## config.mk

```make
export PLATFORM = ihp-sg13g2
export DESIGN_NAME = mem_c_reader
export DESIGN_NICKNAME = d
export VERILOG_FILES = /design/src/rtl/mem_c_reader_pkg.sv /design/src/rtl/mem_c_out_fifo.sv /design/src/rtl/mem_c_reader.sv
export SDC_FILE = /design/constraint.sdc
export NUM_CORES = 1
export LEC_CHECK = 0
export BUFFER_PORTS_ARGS = -buffer_cell sg13g2_buf_2
export CORE_MARGIN = 17
export CORE_UTILIZATION = 53
export CTS_BUF_LIST = sg13g2_buf_2 sg13g2_buf_4 sg13g2_buf_8
export DETAILED_ROUTE_END_ITERATION = 6
export PLACE_DENSITY = 0.81
export SYNTH_ARGS = -nofsm -noshare
export SYNTH_HDL_FRONTEND = slang
export SYNTH_SLANG_ARGS = --single-unit
```

## constraint.sdc

```tcl
create_clock -name clk -period 2.5 [get_ports clk]
set_input_delay 0.25 -clock clk [delete_from_list [all_inputs] [get_ports clk]]
set_output_delay 0.25 -clock clk [all_outputs]
set_load 0.01 [all_outputs]
```

## src/rtl/mem_c_reader_pkg.sv

```systemverilog
// mem_c_reader_pkg: shared definitions for the result-memory read-out engine.
// Holds the FSM state encoding, the 64x64x22 result memory geometry and a
// row-end helper. No ports; imported by mem_c_out_fifo and mem_c_reader.
package mem_c_reader_pkg;

    localparam int RA_W      = 10;
    localparam int CA_W      = 2;
    localparam int DATA_W    = 22;
    localparam int IDX_W     = RA_W + CA_W;
    localparam int MEM_WORDS = 4096;
    localparam int ROW_LEN   = 64;

    typedef enum logic [1:0] {
        IDLE,
        RUN,
        DRAIN,
        DONE
    } state_t;

    // True for the word that closes a matrix row (column 63).
    function automatic logic is_row_last(input logic [IDX_W-1:0] idx);
        return idx[5:0] == 6'(ROW_LEN - 1);
    endfunction

endpackage

```

## src/rtl/mem_c_out_fifo.sv

```systemverilog
// mem_c_out_fifo: small synchronous FIFO with simultaneous push/pop.
// Ports: clk, rst (async, active-high), push/din write side, pop read side,
// dout = head word (combinational), count = current occupancy.
module mem_c_out_fifo
    import mem_c_reader_pkg::*;
#(
    parameter int W     = DATA_W,
    parameter int DEPTH = 2
) (
    input  logic                         clk,
    input  logic                         rst,
    input  logic                         push,
    input  logic [W-1:0]                 din,
    input  logic                         pop,
    output logic [W-1:0]                 dout,
    output logic [$clog2(DEPTH+1)-1:0]   count
);

    localparam int CW = $clog2(DEPTH + 1);
    localparam int PW = (DEPTH > 1) ? $clog2(DEPTH) : 1;

    logic [W-1:0]  mem [DEPTH];
    logic [PW-1:0] wptr;
    logic [PW-1:0] rptr;
    logic          empty;
    logic          full;
    logic          do_push;
    logic          do_pop;

    function automatic logic [PW-1:0] nxt(input logic [PW-1:0] p);
        return (p == PW'(DEPTH - 1)) ? '0 : p + PW'(1);
    endfunction

    assign empty   = (count == '0);
    assign full    = (count == CW'(DEPTH));
    assign do_pop  = pop && !empty;
    // A full FIFO still accepts a write when the head leaves this cycle.
    assign do_push = push && (!full || do_pop);

    always_ff @(posedge clk or posedge rst) begin
        if (rst) begin
            for (int i = 0; i < DEPTH; i++) begin
                mem[i] <= '0;
            end
            wptr  <= '0;
            rptr  <= '0;
            count <= '0;
        end else begin
            if (do_push) begin
                mem[wptr] <= din;
                wptr      <= nxt(wptr);
            end
            if (do_pop) begin
                rptr <= nxt(rptr);
            end
            count <= count + CW'(do_push) - CW'(do_pop);
        end
    end

    assign dout = mem[rptr];

endmodule

```

## src/rtl/mem_c_reader.sv

```systemverilog
// mem_c_reader: streams all 4096 words of the 64x64 result memory in
// row-major order onto a valid/ready port.
// Ports: clk, rst (async, active-high), start, busy, done;
// memory side mem_ra, mem_ca, mem_nce, mem_nwrt, mem_din, mem_do;
// stream side dout, dout_valid, dout_ready and, with macro
// C_ROW_LAST_EN defined, dout_last (high on each row's final word).
module mem_c_reader
    import mem_c_reader_pkg::*;
#(
    parameter int FIFO_DEPTH = 2,
    parameter int N_WORDS    = MEM_WORDS
) (
    input  logic              clk,
    input  logic              rst,
    input  logic              start,
    output logic              busy,
    output logic              done,
    output logic [RA_W-1:0]   mem_ra,
    output logic [CA_W-1:0]   mem_ca,
    output logic              mem_nce,
    output logic              mem_nwrt,
    output logic [DATA_W-1:0] mem_din,
    input  logic [DATA_W-1:0] mem_do,
    output logic [DATA_W-1:0] dout,
    output logic              dout_valid,
    input  logic              dout_ready
`ifdef C_ROW_LAST_EN
    ,
    output logic              dout_last
`endif
);

    localparam int CW = $clog2(FIFO_DEPTH + 1);
    localparam int SW = CW + 1;

`ifdef C_ROW_LAST_EN
    localparam int FW = DATA_W + 1;
`else
    localparam int FW = DATA_W;
`endif

    state_t           state;
    logic [IDX_W-1:0] idx;
    logic             inflight;
    logic             issue;
    logic             pop;
    logic [CW-1:0]    count;
    logic [SW-1:0]    credit;
    logic [FW-1:0]    fifo_din;
    logic [FW-1:0]    fifo_q;

    // Slots already claimed: words held plus the word still in flight.
    assign credit = SW'(count) + SW'(inflight);
    assign pop    = dout_valid && dout_ready;

    // Issue only if the word returning next cycle is sure to fit.
    assign issue  = (state == RUN)
                 && (credit < SW'(FIFO_DEPTH) + SW'(pop));

    assign mem_nce  = !issue;
    assign mem_ra   = idx[IDX_W-1:CA_W];
    assign mem_ca   = idx[CA_W-1:0];
    assign mem_nwrt = 1'b1;
    assign mem_din  = '0;

    always_ff @(posedge clk or posedge rst) begin
        if (rst) begin
            state    <= IDLE;
            idx      <= '0;
            inflight <= 1'b0;
            busy     <= 1'b0;
            done     <= 1'b0;
        end else begin
            inflight <= issue;
            done     <= 1'b0;
            unique case (state)
                IDLE: begin
                    if (start) begin
                        state <= RUN;
                        idx   <= '0;
                        busy  <= 1'b1;
                    end
                end
                RUN: begin
                    if (issue) begin
                        idx <= idx + IDX_W'(1);
                        if (idx == IDX_W'(N_WORDS - 1)) begin
                            state <= DRAIN;
                        end
                    end
                end
                DRAIN: begin
                    // FIFO empties at this edge and nothing is in flight.
                    if (credit == SW'(pop)) begin
                        state <= DONE;
                        done  <= 1'b1;
                        busy  <= 1'b0;
                    end
                end
                DONE: begin
                    state <= IDLE;
                end
                default: begin
                    state <= IDLE;
                end
            endcase
        end
    end

`ifdef C_ROW_LAST_EN
    logic last_inflight;

    always_ff @(posedge clk or posedge rst) begin
        if (rst) begin
            last_inflight <= 1'b0;
        end else begin
            last_inflight <= issue && is_row_last(idx);
        end
    end

    assign fifo_din  = {last_inflight, mem_do};
    assign dout_last = fifo_q[DATA_W];
`else
    assign fifo_din  = mem_do;
`endif

    assign dout       = fifo_q[DATA_W-1:0];
    assign dout_valid = (count != '0);

    mem_c_out_fifo #(
        .W     (FW),
        .DEPTH (FIFO_DEPTH)
    ) u_fifo (
        .clk   (clk),
        .rst   (rst),
        .push  (inflight),
        .din   (fifo_din),
        .pop   (pop),
        .dout  (fifo_q),
        .count (count)
    );

endmodule

```

* After elaboration in Yosys (flattened, before gate mapping)
Index checks and enable logic that the tools add are counted.
** Storage, ports and cells
- Register bits :: 65
- Input port bits :: 26
** Operators by class
- Add/subtract/negate cells :: 7
- Equal/unequal tests :: 10
- Multiplexer cells :: 21
- $lt $le $gt $ge :: 4
- Reductions and logical operators :: 17
- Bitwise operators :: 2
** Operators by type and width (count)
- $mux W22 :: 4
- $bwmux W44 :: 1
- $mux W12 :: 2
- $pmux W12 S2 :: 1
- $demux W22 S1 :: 1
- $add A12 B1 Y12 const B :: 1
- $eq A12 B12 Y1 const B :: 1
- $mux W2 :: 4
- $pmux W2 S4 :: 1
- $eq A2 B2 Y1 const B :: 3
- $mux W1 :: 6
- $ne A2 B2 Y1 const B :: 3
- $reduce_and A3 Y1 :: 2
- $reduce_bool A2 Y1 :: 3
- $logic_and A1 B1 Y1 :: 5
- $ge A2 B2 Y1 const B :: 2
- $logic_not A2 Y1 :: 2
- $not A1 Y2 :: 2
- $reduce_and A4 Y1 :: 1
- $add A2 B1 Y3 :: 1
- $add A2 B1 Y3 const A :: 1
- $eq A3 B1 Y1 :: 1
- $logic_not A1 Y1 :: 3
- $lt A3 B3 Y1 :: 1
- other kinds (8) :: 9

* Logic depth before layout (Yosys ltp)
Gate-level depths: netlist of run 1.
- Depth in word-level cells :: 7
- Depth in mapped cells :: 7
- Mapped depth without buffers :: 6

* By module
Synthesis of run 1 repeated with hierarchy kept, for this count alone.
** Unflattened totals
- Cell total of the unflattened synthesis :: 337
- Area, all modules :: 6346.7 µm²
** By module, submodules not included
- mem_c_out_fifo :: times used 1, area each 4376.3 µm², sequential area each 2351.5 µm², cells an instance 200
- mem_c_reader :: times used 1, area each 1970.4 µm², sequential area each 832.8 µm², cells an instance 137

* Least setup slack after synthesis of run 1
No wires, ideal clock.
- Path kind :: in2reg
- From :: in dout_ready
- To :: reg idx[6]
- Stages :: 6
- Setup time :: 0.122 ns
- Slack :: 1.479 ns
- Buffers on the path :: 1
- Data arrival time :: 0.900 ns
- Path through :: nor2b_1 > o21ai_1 > buf_2 > nand4_1 > nor3_2 > mux2_1
** Between the ends
- Word-level cells in the longest chain between the ends :: 6
** Ends and longest elaborated chain
- start, declared :: line mem_c_reader.sv:26 : input logic dout_ready
- $logic_and A1 B1 Y1 :: line mem_c_reader.sv:54 : assign pop = dout_valid && dout_ready;
- $add A2 B1 Y3 :: line mem_c_reader.sv:58 : && (credit < SW'(FIFO_DEPTH) + SW'(pop));
- $lt A3 B3 Y1 :: line mem_c_reader.sv:58
- $logic_and A1 B1 Y1 :: line mem_c_reader.sv:58
- $ne A2 B2 Y1 (no source line)
- $reduce_and A3 Y1 (no source line)
- end signal, assigned :: line mem_c_reader.sv:86 : idx <= idx + IDX_W'(1);
- end, declared :: line mem_c_reader.sv:43 : logic [IDX_W-1:0] idx;
Every way passes these cells.
A chain may end at the register's enable or synchronous reset.

* Worst setup path after layout of run 1
- From :: reg inflight
- To :: out mem_nce
** Between the ends
- Word-level cells in the longest chain between the ends :: 4
** Ends and longest elaborated chain
- start, declared :: line mem_c_reader.sv:44 : logic inflight;
- start signal, assigned :: line mem_c_reader.sv:74 : inflight <= issue;
- $add A2 B1 Y3 :: line mem_c_reader.sv:53 : assign credit = SW'(count) + SW'(inflight);
- $lt A3 B3 Y1 :: line mem_c_reader.sv:58
- $logic_and A1 B1 Y1 :: line mem_c_reader.sv:58
- via issue :: line mem_c_reader.sv:45 : logic issue;
- $logic_not A1 Y1 :: line mem_c_reader.sv:60 : assign mem_nce = !issue;
- end, declared :: line mem_c_reader.sv:20 : output logic mem_nce,
The timed path passes the listed nets, and every way through them passes these cells.

==> impl_metrics.env, run 1 <==
export IMPL_status="finished with violations"
export IMPL_violations="max-fanout violations"
export IMPL_layout_area_overhead_vs_synth_pct=19.4
export IMPL_number_of_global_route_vias_before_repair=2225
export IMPL_critical_path_class="flip-flop to primary output"
export IMPL_hold_path_cell_count=2
export IMPL_drc=0
export IMPL_synth_most_common_cell="mux2_1"
export IMPL_p_total_mw=4.32
export IMPL_r2r_slack_ns=1.10
export IMPL_power_sequential_fraction=0.516
export IMPL_intPower_mw=3.30
export IMPL_yosysTopAreaCell="dfrbpq_1"
export IMPL_synthMuxAreaShare=0.229
export IMPL_worst_skew_pair_late_latency_ns=0.33
export IMPL_floorplan_die_height_um=136
export IMPL_tap_cell_count=0
export IMPL_antenna_violating_nets_post_route=0
export IMPL_synth_warning_count=1
export IMPL_cts_buffers_inserted=17
export IMPL_syn_area_um2=5550
export IMPL_power_switching_mw=1.01
export IMPL_wl_per_cell_um=26.3
export IMPL_clock_power_share=0.185
export IMPL_fill_cells=484
export IMPL_hp_start="mem_do[15]"
export IMPL_share_of_cells_above_drive_strength_1=0.234
export IMPL_data_required_time_of_the_critical_path_ns=2.25
export IMPL_fin_crit_sh=0.654
export IMPL_p_per_area_nw_per_um2=651
export IMPL_timing_rr_end="u_fifo.mem[43]"
export IMPL_post_drt_via_cell_ratio=5.55
export IMPL_netlist_instances=259
export IMPL_finalSetupViolCount=0
export IMPL_globalRouteTotalUtil=0.0740
export IMPL_hold_worst_slack_ns=0.117
export IMPL_synth_top_flop_cell="dfrbpq_1"
export IMPL_placement_rows=26
export IMPL_netlist_area_leader_share=0.573
export IMPL_first_pass_grt_wire_length_um=14800
export IMPL_floorplan_core_area_um2=10000
export IMPL_largest_net_degree_at_the_start_of_global_routing=17
export IMPL_flip_flop_and_latch_count_after_synthesis=65
export IMPL_rsz0062_at_grt="false"
export IMPL_finalSetupTns_ns=0
export IMPL_headroom_to_the_max_slew_limit=0.853
export IMPL_clock_skew_ns=0.00371
export IMPL_critical_path_arrival_ns=1.38
export IMPL_worstHoldEndpoint="u_fifo.mem[15]"
export IMPL_endpoint_kind="primary output"
export IMPL_synth_simple_gate_area_frac=0.0951
export IMPL_numPortBuffers=63
export IMPL_dieArea_um2=18600
export IMPL_tritoncts="built"
export IMPL_cts_buffer_depth=2
export IMPL_synth_distinct_cells=30
export IMPL_overflow_left_after_global_routing=0
export IMPL_largest_family_of_logic_cells_by_synthesized_area="multiplexers"
export IMPL_power_frac_comb=0.299
export IMPL_ys_seq_area_frac=0.573
export IMPL_drt_iter0_markers=138
export IMPL_max_freq_ghz=0.612
export IMPL_worst_setup_path_start_kind="flip-flop"
export IMPL_io_pins=87
export IMPL_post_cts_repair_setup_buffers=0
export IMPL_cts_repair_resized=0
export IMPL_maxSlewViolCount=0
export IMPL_synth_avg_cell_area_um2=21.4
export IMPL_drt_pass1_iterations=5
export IMPL_period_needed_ns=1.63
export IMPL_n_antenna_cell=0
export IMPL_synth_xor_xnor_area_share=0.0157
export IMPL_synth_compound_gate_area_share=0.0242
export IMPL_p_leak_nw=254
export IMPL_chipWidth_um=136
export IMPL_power_ir_vdd_worst_mv=2.90
export IMPL_worstRegToRegCells=6
export IMPL_post_layout_net_count=376
export IMPL_starting_density=0.555
export IMPL_hold_path_class="input pin to flip-flop"
export IMPL_place_gp_congestion=0.504
export IMPL_number_of_max_fanout_violations_in_the_final_report=1
export IMPL_total_number_of_h_tree_levels=4
export IMPL_worst_slew_pin_transition_ns=0.370
export IMPL_antenna_violations_before_repair=0
export IMPL_via_count=2016
export IMPL_dpl_hpwl_um=7560
export IMPL_power_switching_fraction=0.235
export IMPL_synth_common_cells="mux2_1 (70), dfrbpq_1 (65), buf_1 (27), inv_1 (12), nor2_1 (11)"
export IMPL_hold_buffers=0
export IMPL_clkSlewWorstSetupHoldPaths_ns=0.03
export IMPL_report_final_hold_viol_count=0
export IMPL_cts_root_buf="buf_4"
export IMPL_critPathMaxFanout=8
export IMPL_drv_max_cap_violation_count=0
export IMPL_synthTopCellsByArea="dfrbpq_1 (57%), mux2_1 (23%), buf_1 (3.5%), nor2_1 (1.4%), nand4_1 (1.4%)"
export IMPL_wirelength_um=9540
export IMPL_rr_startpoint="u_fifo.count[1]"
export IMPL_cts_sink_count=65
==> per-stage QoR <==
stage	util	cell area, um2	setup WS [ns]	instances
after floorplan	-	5710	0.905	280
after global placement	0.616	6160	1.03	331
after detailed placement	0.616	6160	0.960	331
after CTS	0.663	6630	0.875	363
after global routing	0.663	6630	0.744	363
final	0.663	6630	0.865	363
==> area by class of cell <==
cell class / count / area [um2] / share of cell area
sequential: 65 / 3180 / 0.480
multi-input combinational: 147 / 2020 / 0.304
timing repair buffer: 83 / 717 / 0.108
clock buffer: 17 / 392 / 0.0591
tie: 23 / 167 / 0.0252
clock inverter: 15 / 81.6 / 0.0123
inverter: 13 / 72.6 / 0.0109
==> how the worst max path moves through the flow <==
stage / cells after the start / from / slack, ns / end
global route: 5 / inflight / 0.74 / mem_nce
global placement: 7 / dout_ready / 1.03 / u_fifo.mem[35]
detailed placement: 7 / dout_ready / 0.96 / u_fifo.mem[43]
finish: 5 / inflight / 0.87 / mem_nce
CTS: 5 / inflight / 0.88 / mem_nce
floorplan: 1 / rst / 0.90 / busy
==> flip-flops by register name (all words and copies together), names as in the netlist <==
register	flops
u_fifo.rptr	1
u_fifo.wptr	1
inflight	1
idx	12
u_fifo.mem	44
done	1
state	2
busy	1
u_fifo.count	2
==> power by group through the flow <==
stage               sequential [mW]  combinational, mW  clock (mW)
floorplan                      2.19              0.936           0
global placement               2.23               1.29           0
detailed placement             2.25               1.31           0
CTS                            2.23               1.32       0.813
global route                   2.27               1.42       0.861
finish                         2.23               1.29       0.798
==> routing by layer <==
metal   vias up  wire length [um]  share of wire  GRT usage
Metal5        -                 0              0          0
Metal4        0               152          0.016          0
Metal3       31              3850           0.40      0.106
Metal2      891              5540           0.58      0.202
Metal1     1094                 -              -          -
==> cells by family (layout without fill, tap and decap cells) <==
group	Yosys count	in the layout
and+or+nand+nor	57	57
muxes	70	70
xor gates and xnor gates	6	6
other	2	23
DFF	65	65
AOI/OAI and AO/OA	14	14
buffers and inverters	45	128
==> cell usage in the layout (no fill, tap or decap), types with 4 or more instances in the layout <==
master / count
nor2b_1: 5
inv_1: 27
nand4_1: 7
nand2_1: 7
dfrbpq_1: 65
nor2_1: 11
tielo: 22
buf_2: 63
xnor2_1: 4
nand2b_1: 7
buf_8: 16
o21ai_1: 8
a21oi_1: 4
nand3_1: 6
buf_1: 20
mux2_1: 70
==> critical path, cell delays in order, from the launching register on <==
cell,delay (ns)
dfrbpq_1,0.22
nor2b_1,0.10
o21ai_1,0.31
and3_2,0.28
inv_2,0.06
buf_2,0.09
Power figures use the tool's default switching activity.
==> inputs of run 2 (changes only) <==
==> constraint.sdc (replaced) <==
create_clock -name clk -period 1.58 [get_ports clk]
set_input_delay 0.158 -clock clk [delete_from_list [all_inputs] [get_ports clk]]
set_output_delay 0.158 -clock clk [all_outputs]
set_load 0.01 [all_outputs]
==> impl_metrics.env, run 2 (synthesis results as in run 1) <==
export IMPL_endpoint_kind="primary output"
export IMPL_floorplan_die_height_um=136
export IMPL_fin_crit_sh=0.883
export IMPL_worst_setup_path_start_kind="flip-flop"
export IMPL_critical_path_arrival_ns=1.24
export IMPL_violations="max-fanout violations"
export IMPL_critical_path_class="flip-flop to primary output"
export IMPL_largest_register="u_fifo.mem"
export IMPL_floorplan_core_area_um2=10000
export IMPL_starting_density=0.555
export IMPL_data_required_time_of_the_critical_path_ns=1.42
export IMPL_largest_register_ffs=44
export IMPL_worstHoldEndpoint="u_fifo.mem[4]"
export IMPL_hp_start="mem_do[4]"
export IMPL_placement_rows=26
export IMPL_layoutNonFillerInstCount=380
export IMPL_fill_cells=464
export IMPL_crit_path_max_incr_delay_ns=0.27
export IMPL_grt_use_metal2=0.214
export IMPL_hold_path_class="input pin to flip-flop"
export IMPL_cts_root_buf="buf_4"
export IMPL_metal4_usage=0
export IMPL_dieArea_um2=18600
export IMPL_number_of_global_route_vias_before_repair=2229
export IMPL_worst_skew_pair_late_latency_ns=0.34
export IMPL_timing_critical_path_max_delay_family="simple AND/OR/NAND/NOR gates"
export IMPL_finalSetupViolCount=0
export IMPL_number_of_max_fanout_violations_in_the_final_report=1
export IMPL_rr_startpoint="inflight"
export IMPL_r2r_slack_ns=0.35
export IMPL_dpl_hpwl_um=7870
export IMPL_cts_sink_count=65
export IMPL_n_antenna_cell=0
export IMPL_max_freq_ghz=0.717
export IMPL_overflow_left_after_global_routing=0
export IMPL_wl_per_cell_um=26.4
export IMPL_io_pins=87
export IMPL_post_layout_net_count=393
export IMPL_report_final_hold_viol_count=0
export IMPL_maxSlewViolCount=0
export IMPL_clkSlewWorstSetupHoldPaths_ns=0.03
export IMPL_setup_slack_ns=0.185
export IMPL_place_gp_congestion=0.504
export IMPL_final_cell_mix="mux2_1 (70), dfrbpq_1 (65), buf_2 (65), inv_1 (27), buf_1 (25)"
export IMPL_use_metal3=0.108
export IMPL_critPathBufInv=2
export IMPL_clock_skew_ns=0.00566
export IMPL_timing_rr_end="idx[6]"
export IMPL_drt_iter0_markers=118
export IMPL_mostFrequentLayoutCell="mux2_1"
export IMPL_grt_most_used_layer="Metal2"
export IMPL_numPlacedInstances=336
export IMPL_period_needed_ns=1.39
export IMPL_post_drt_via_cell_ratio=5.52
export IMPL_power_ir_vdd_worst_mv=9.10
export IMPL_share_of_cells_above_drive_strength_1=0.229
export IMPL_tap_cell_count=0
export IMPL_critPathSlowestCell="nor2b_1"
export IMPL_cts_repair_resized=0
export IMPL_critPathMaxFanout=7
export IMPL_hold_path_cell_count=2
export IMPL_layout_area_overhead_vs_synth_pct=23.4
export IMPL_drc=0
export IMPL_drt_pass1_iterations=4
export IMPL_numPortBuffers=63
export IMPL_wirelength_um=10000
export IMPL_finalSetupTns_ns=0
export IMPL_largest_net_degree_at_the_start_of_global_routing=17
export IMPL_cts_buffers_inserted=17
export IMPL_globalRouteTotalUtil=0.0773
export IMPL_tritoncts="built"
export IMPL_worst_slew_pin_transition_ns=0.340
export IMPL_post_place_ws_ns=0.332
export IMPL_worstRegToRegCells=6
export IMPL_antenna_violations_before_repair=0
export IMPL_drv_max_cap_violation_count=0
export IMPL_antenna_violating_nets_post_route=0
export IMPL_headroom_to_the_max_slew_limit=0.864
export IMPL_cts_buffer_depth=2
export IMPL_chipWidth_um=136
export IMPL_p_leak_nw=246
export IMPL_p_per_area_nw_per_um2=1010
export IMPL_total_number_of_h_tree_levels=4
export IMPL_reg_largest_list="u_fifo.mem (44), idx (12)"
export IMPL_crit_path_cell_trace="nor2b_1 > and3_2 > inv_2 > buf_2"
export IMPL_first_pass_grt_wire_length_um=15300
export IMPL_rsz0062_at_grt="false"
export IMPL_via_count=2096
export IMPL_status="finished with violations"
## run 2: worst register-to-register path, stage delays in order, from the launching register on
cell	delay (ns)
dfrbpq_1	0.22
nor2b_1	0.10
o21ai_1	0.17
buf_1	0.15
nand4_1	0.18
nor3_2	0.11
mux2_1	0.18
## run 2: area by class of cell
type | instances | area [um2] | area share
multi-input combinational | 147 | 2020 | 0.295
timing repair buffer | 100 | 934 | 0.136
clock inverter | 15 | 81.6 | 0.0119
tie | 23 | 167 | 0.0244
inverter | 13 | 72.6 | 0.0106
clock buffer | 17 | 392 | 0.0572
sequential | 65 | 3180 | 0.465
## run 2: stage by stage
step | area [um2] | power (mW) | utilization | hold WS (ns)
floorplan | 5710 | 4.95 | - | 0.273
global route | 6850 | 7.28 | 0.685 | 0.00000364
global placement | 6200 | 5.58 | 0.620 | 0.292
CTS | 6670 | 6.95 | 0.667 | 0.00725
detailed placement | 6200 | 5.66 | 0.620 | 0.298
finish | 6850 | 6.92 | 0.685 | 0.0218
## run 2: worst max-delay path by stage
stage               startpoint        endpoint  slack [ns]  cells after the start
finish                state[0]         mem_nce        0.19                      4
global route          state[0]         mem_nce        0.05                      4
CTS                   inflight         mem_nce        0.11                      5
detailed placement  dout_ready  u_fifo.mem[38]        0.33                      6
global placement    dout_ready  u_fifo.mem[21]        0.38                      6
floorplan                  rst            busy        0.08                      1
## run 2: repair_timing
item                                    in CTS  in global routing
setup buffers                                0                  2
endpoints found under the hold margin        0                 13
endpoints found under the setup margin       0                  1
hold buffers                                 0                 10
## run 2: routing by layer
layer,part of all wire,wire [um]
Metal5,0,0
Metal4,0.0081,81
Metal3,0.39,3860
Metal2,0.61,6080
## run 2: report_power, final
part,total (mW),switching [mW],internal (mW)
combinational,2.09,0.854,1.24
clock,1.28,0.486,0.791
sequential,3.55,0.316,3.23
==> inputs of run 3 (changes only) <==
--- a/config.mk
+++ b/config.mk
@@ -10,6 +10,7 @@
 export CORE_UTILIZATION = 53
 export CTS_BUF_LIST = sg13g2_buf_2 sg13g2_buf_4 sg13g2_buf_8
 export DETAILED_ROUTE_END_ITERATION = 6
+export GPL_TIMING_DRIVEN = 0
 export PLACE_DENSITY = 0.81
 export SYNTH_ARGS = -nofsm -noshare
 export SYNTH_HDL_FRONTEND = slang
==> impl_metrics.env, run 3 (synthesis results as in run 1) <==
export IMPL_finalSetupViolCount=0
export IMPL_dpl_hpwl_um=7860
export IMPL_p_leak_nw=243
export IMPL_rsz0062_at_grt="false"
export IMPL_finalInstanceArea_um2=6920
export IMPL_wl_per_cell_um=25.6
export IMPL_numPortBuffers=63
export IMPL_floorplan_core_area_um2=10000
export IMPL_io_pins=87
export IMPL_final_cell_mix="mux2_1 (70), buf_2 (66), dfrbpq_1 (65), buf_1 (43), inv_1 (27)"
export IMPL_layoutNonFillerInstCount=395
export IMPL_floorplan_die_height_um=136
export IMPL_violations="max-fanout violations"
export IMPL_period_needed_ns=1.40
export IMPL_first_pass_grt_wire_length_um=15800
export IMPL_critPathMaxFanout=8
export IMPL_cts_sink_count=65
export IMPL_worst_setup_path_start_kind="flip-flop"
export IMPL_largest_net_degree_at_the_start_of_global_routing=17
export IMPL_fill_cells=458
export IMPL_total_number_of_h_tree_levels=4
export IMPL_globalRouteTotalUtil=0.0796
export IMPL_largest_register="u_fifo.mem"
export IMPL_starting_density=0.555
export IMPL_fin_crit_sh=0.887
export IMPL_tritoncts="built"
export IMPL_critical_path_arrival_ns=1.24
export IMPL_reg_largest_list="u_fifo.mem (44), idx (12)"
export IMPL_worst_skew_pair_late_latency_ns=0.33
export IMPL_wirelength_um=10100
export IMPL_via_count=2165
export IMPL_post_cts_repair_setup_buffers=0
export IMPL_data_required_time_of_the_critical_path_ns=1.42
export IMPL_critical_path_class="flip-flop to primary output"
export IMPL_post_drt_via_cell_ratio=5.48
export IMPL_overflow_left_after_global_routing=0
export IMPL_drt_pass1_iterations=4
export IMPL_cts_buffers_inserted=17
export IMPL_place_area_um2=6410
export IMPL_tap_cell_count=0
export IMPL_cts_root_buf="buf_4"
export IMPL_drv_max_cap_violation_count=0
export IMPL_endpoint_kind="primary output"
export IMPL_placement_rows=26
export IMPL_cts_buffer_depth=2
export IMPL_maxSlewViolCount=0
export IMPL_dieArea_um2=18600
export IMPL_finalSetupTns_ns=0
export IMPL_layout_area_overhead_vs_synth_pct=24.6
export IMPL_largest_register_ffs=44
export IMPL_headroom_to_the_max_slew_limit=0.876
export IMPL_status="finished with violations"
export IMPL_clock_skew_ns=0.00318
export IMPL_hold_path_class="input pin to flip-flop"
export IMPL_n_antenna_cell=0
export IMPL_drt_iter0_markers=98
export IMPL_max_freq_ghz=0.714
export IMPL_p_per_area_nw_per_um2=1010
export IMPL_antenna_violating_nets_post_route=0
export IMPL_number_of_global_route_vias_before_repair=2394
export IMPL_antenna_violations_before_repair=0
export IMPL_report_final_hold_viol_count=0
export IMPL_numPlacedInstances=361
export IMPL_power_ir_vdd_worst_mv=13.3
export IMPL_number_of_max_fanout_violations_in_the_final_report=1
export IMPL_chipWidth_um=136
export IMPL_drc=0
export IMPL_mostFrequentLayoutCell="mux2_1"
export IMPL_post_layout_net_count=408
export IMPL_clkSlewWorstSetupHoldPaths_ns=0.03
export IMPL_worst_slew_pin_transition_ns=0.312
export IMPL_share_of_cells_above_drive_strength_1=0.233
export IMPL_r2r_slack_ns=0.25
export IMPL_place_gp_congestion=0.504
-- run 3: cell types whose count changed in the layout (fill, tap and decap cells not counted) --
cell and delta:
buf_4 +4, dlygate4sd3_1 -8, buf_2 +1, buf_1 +18
-- run 3: layout make-up --
cell class                      count  area [um2]  area share
Multi-Input combinational cell    147        2020       0.292
Clock inverter                     15        81.6      0.0118
Timing Repair Buffer               83         738       0.107
Inverter                           13        72.6      0.0105
Tie cell                           23         167      0.0241
Buffer                             32         263      0.0380
Sequential cell                    65        3180       0.460
Clock buffer                       17         392      0.0566
-- run 3: metal layers --
metal	global-route usage	up-vias	wire length, um
Metal1	-	1163	-
Metal2	0.218	958	5960
Metal3	0.113	44	3980
Metal4	0.000764	0	174
Metal5	0	-	0
-- run 3: worst max-delay path, stage by stage, from the launching register on --
cell      delay, ns
dfrbpq_1       0.17
buf_1          0.12
buf_1          0.15
buf_2          0.18
mux2_1         0.19
buf_2          0.09
-- run 3: report_power, final --
group          total, mW  switching [mW]  internal [mW]
Sequential          3.53           0.293           3.23
Clock               1.26           0.473          0.791
Combinational       2.18           0.904           1.28
-- run 3: final timing paths --
| check | startpoint | endpoint | cells after the start |
|---|---|---|---|
| min in group asynchronous | rst | u_fifo.rptr | 3 |
| setup reg to reg | u_fifo.count[1] | u_fifo.mem[23] | 6 |
| max in group asynchronous | rst | u_fifo.mem[33] | 5 |
| setup / recovery | u_fifo.rptr | dout[4] | 5 |
| hold / removal | mem_do[16] | u_fifo.mem[16] | 2 |
| hold reg to reg | u_fifo.wptr | u_fifo.wptr | 1 |
-- run 3: stage by stage --
stage	hold slack [ns]	setup slack, ns	power, mW	util
final	0.0248	0.179	6.97	0.692
after global routing	0.00293	0.0612	7.33	0.692
after CTS	0.00611	0.0488	7.02	0.688
after detailed placement	0.301	0.172	5.73	0.641
after global placement	0.288	-0.324	5.61	0.628
after floorplan	0.273	0.0765	4.95	-
-- run 3: repair_timing --
item                                   CTS  global route
hold buffers                             0             2
endpoints found under the hold margin    0             2
gates resized for setup                  0             2
setup endpoints to repair                0            15
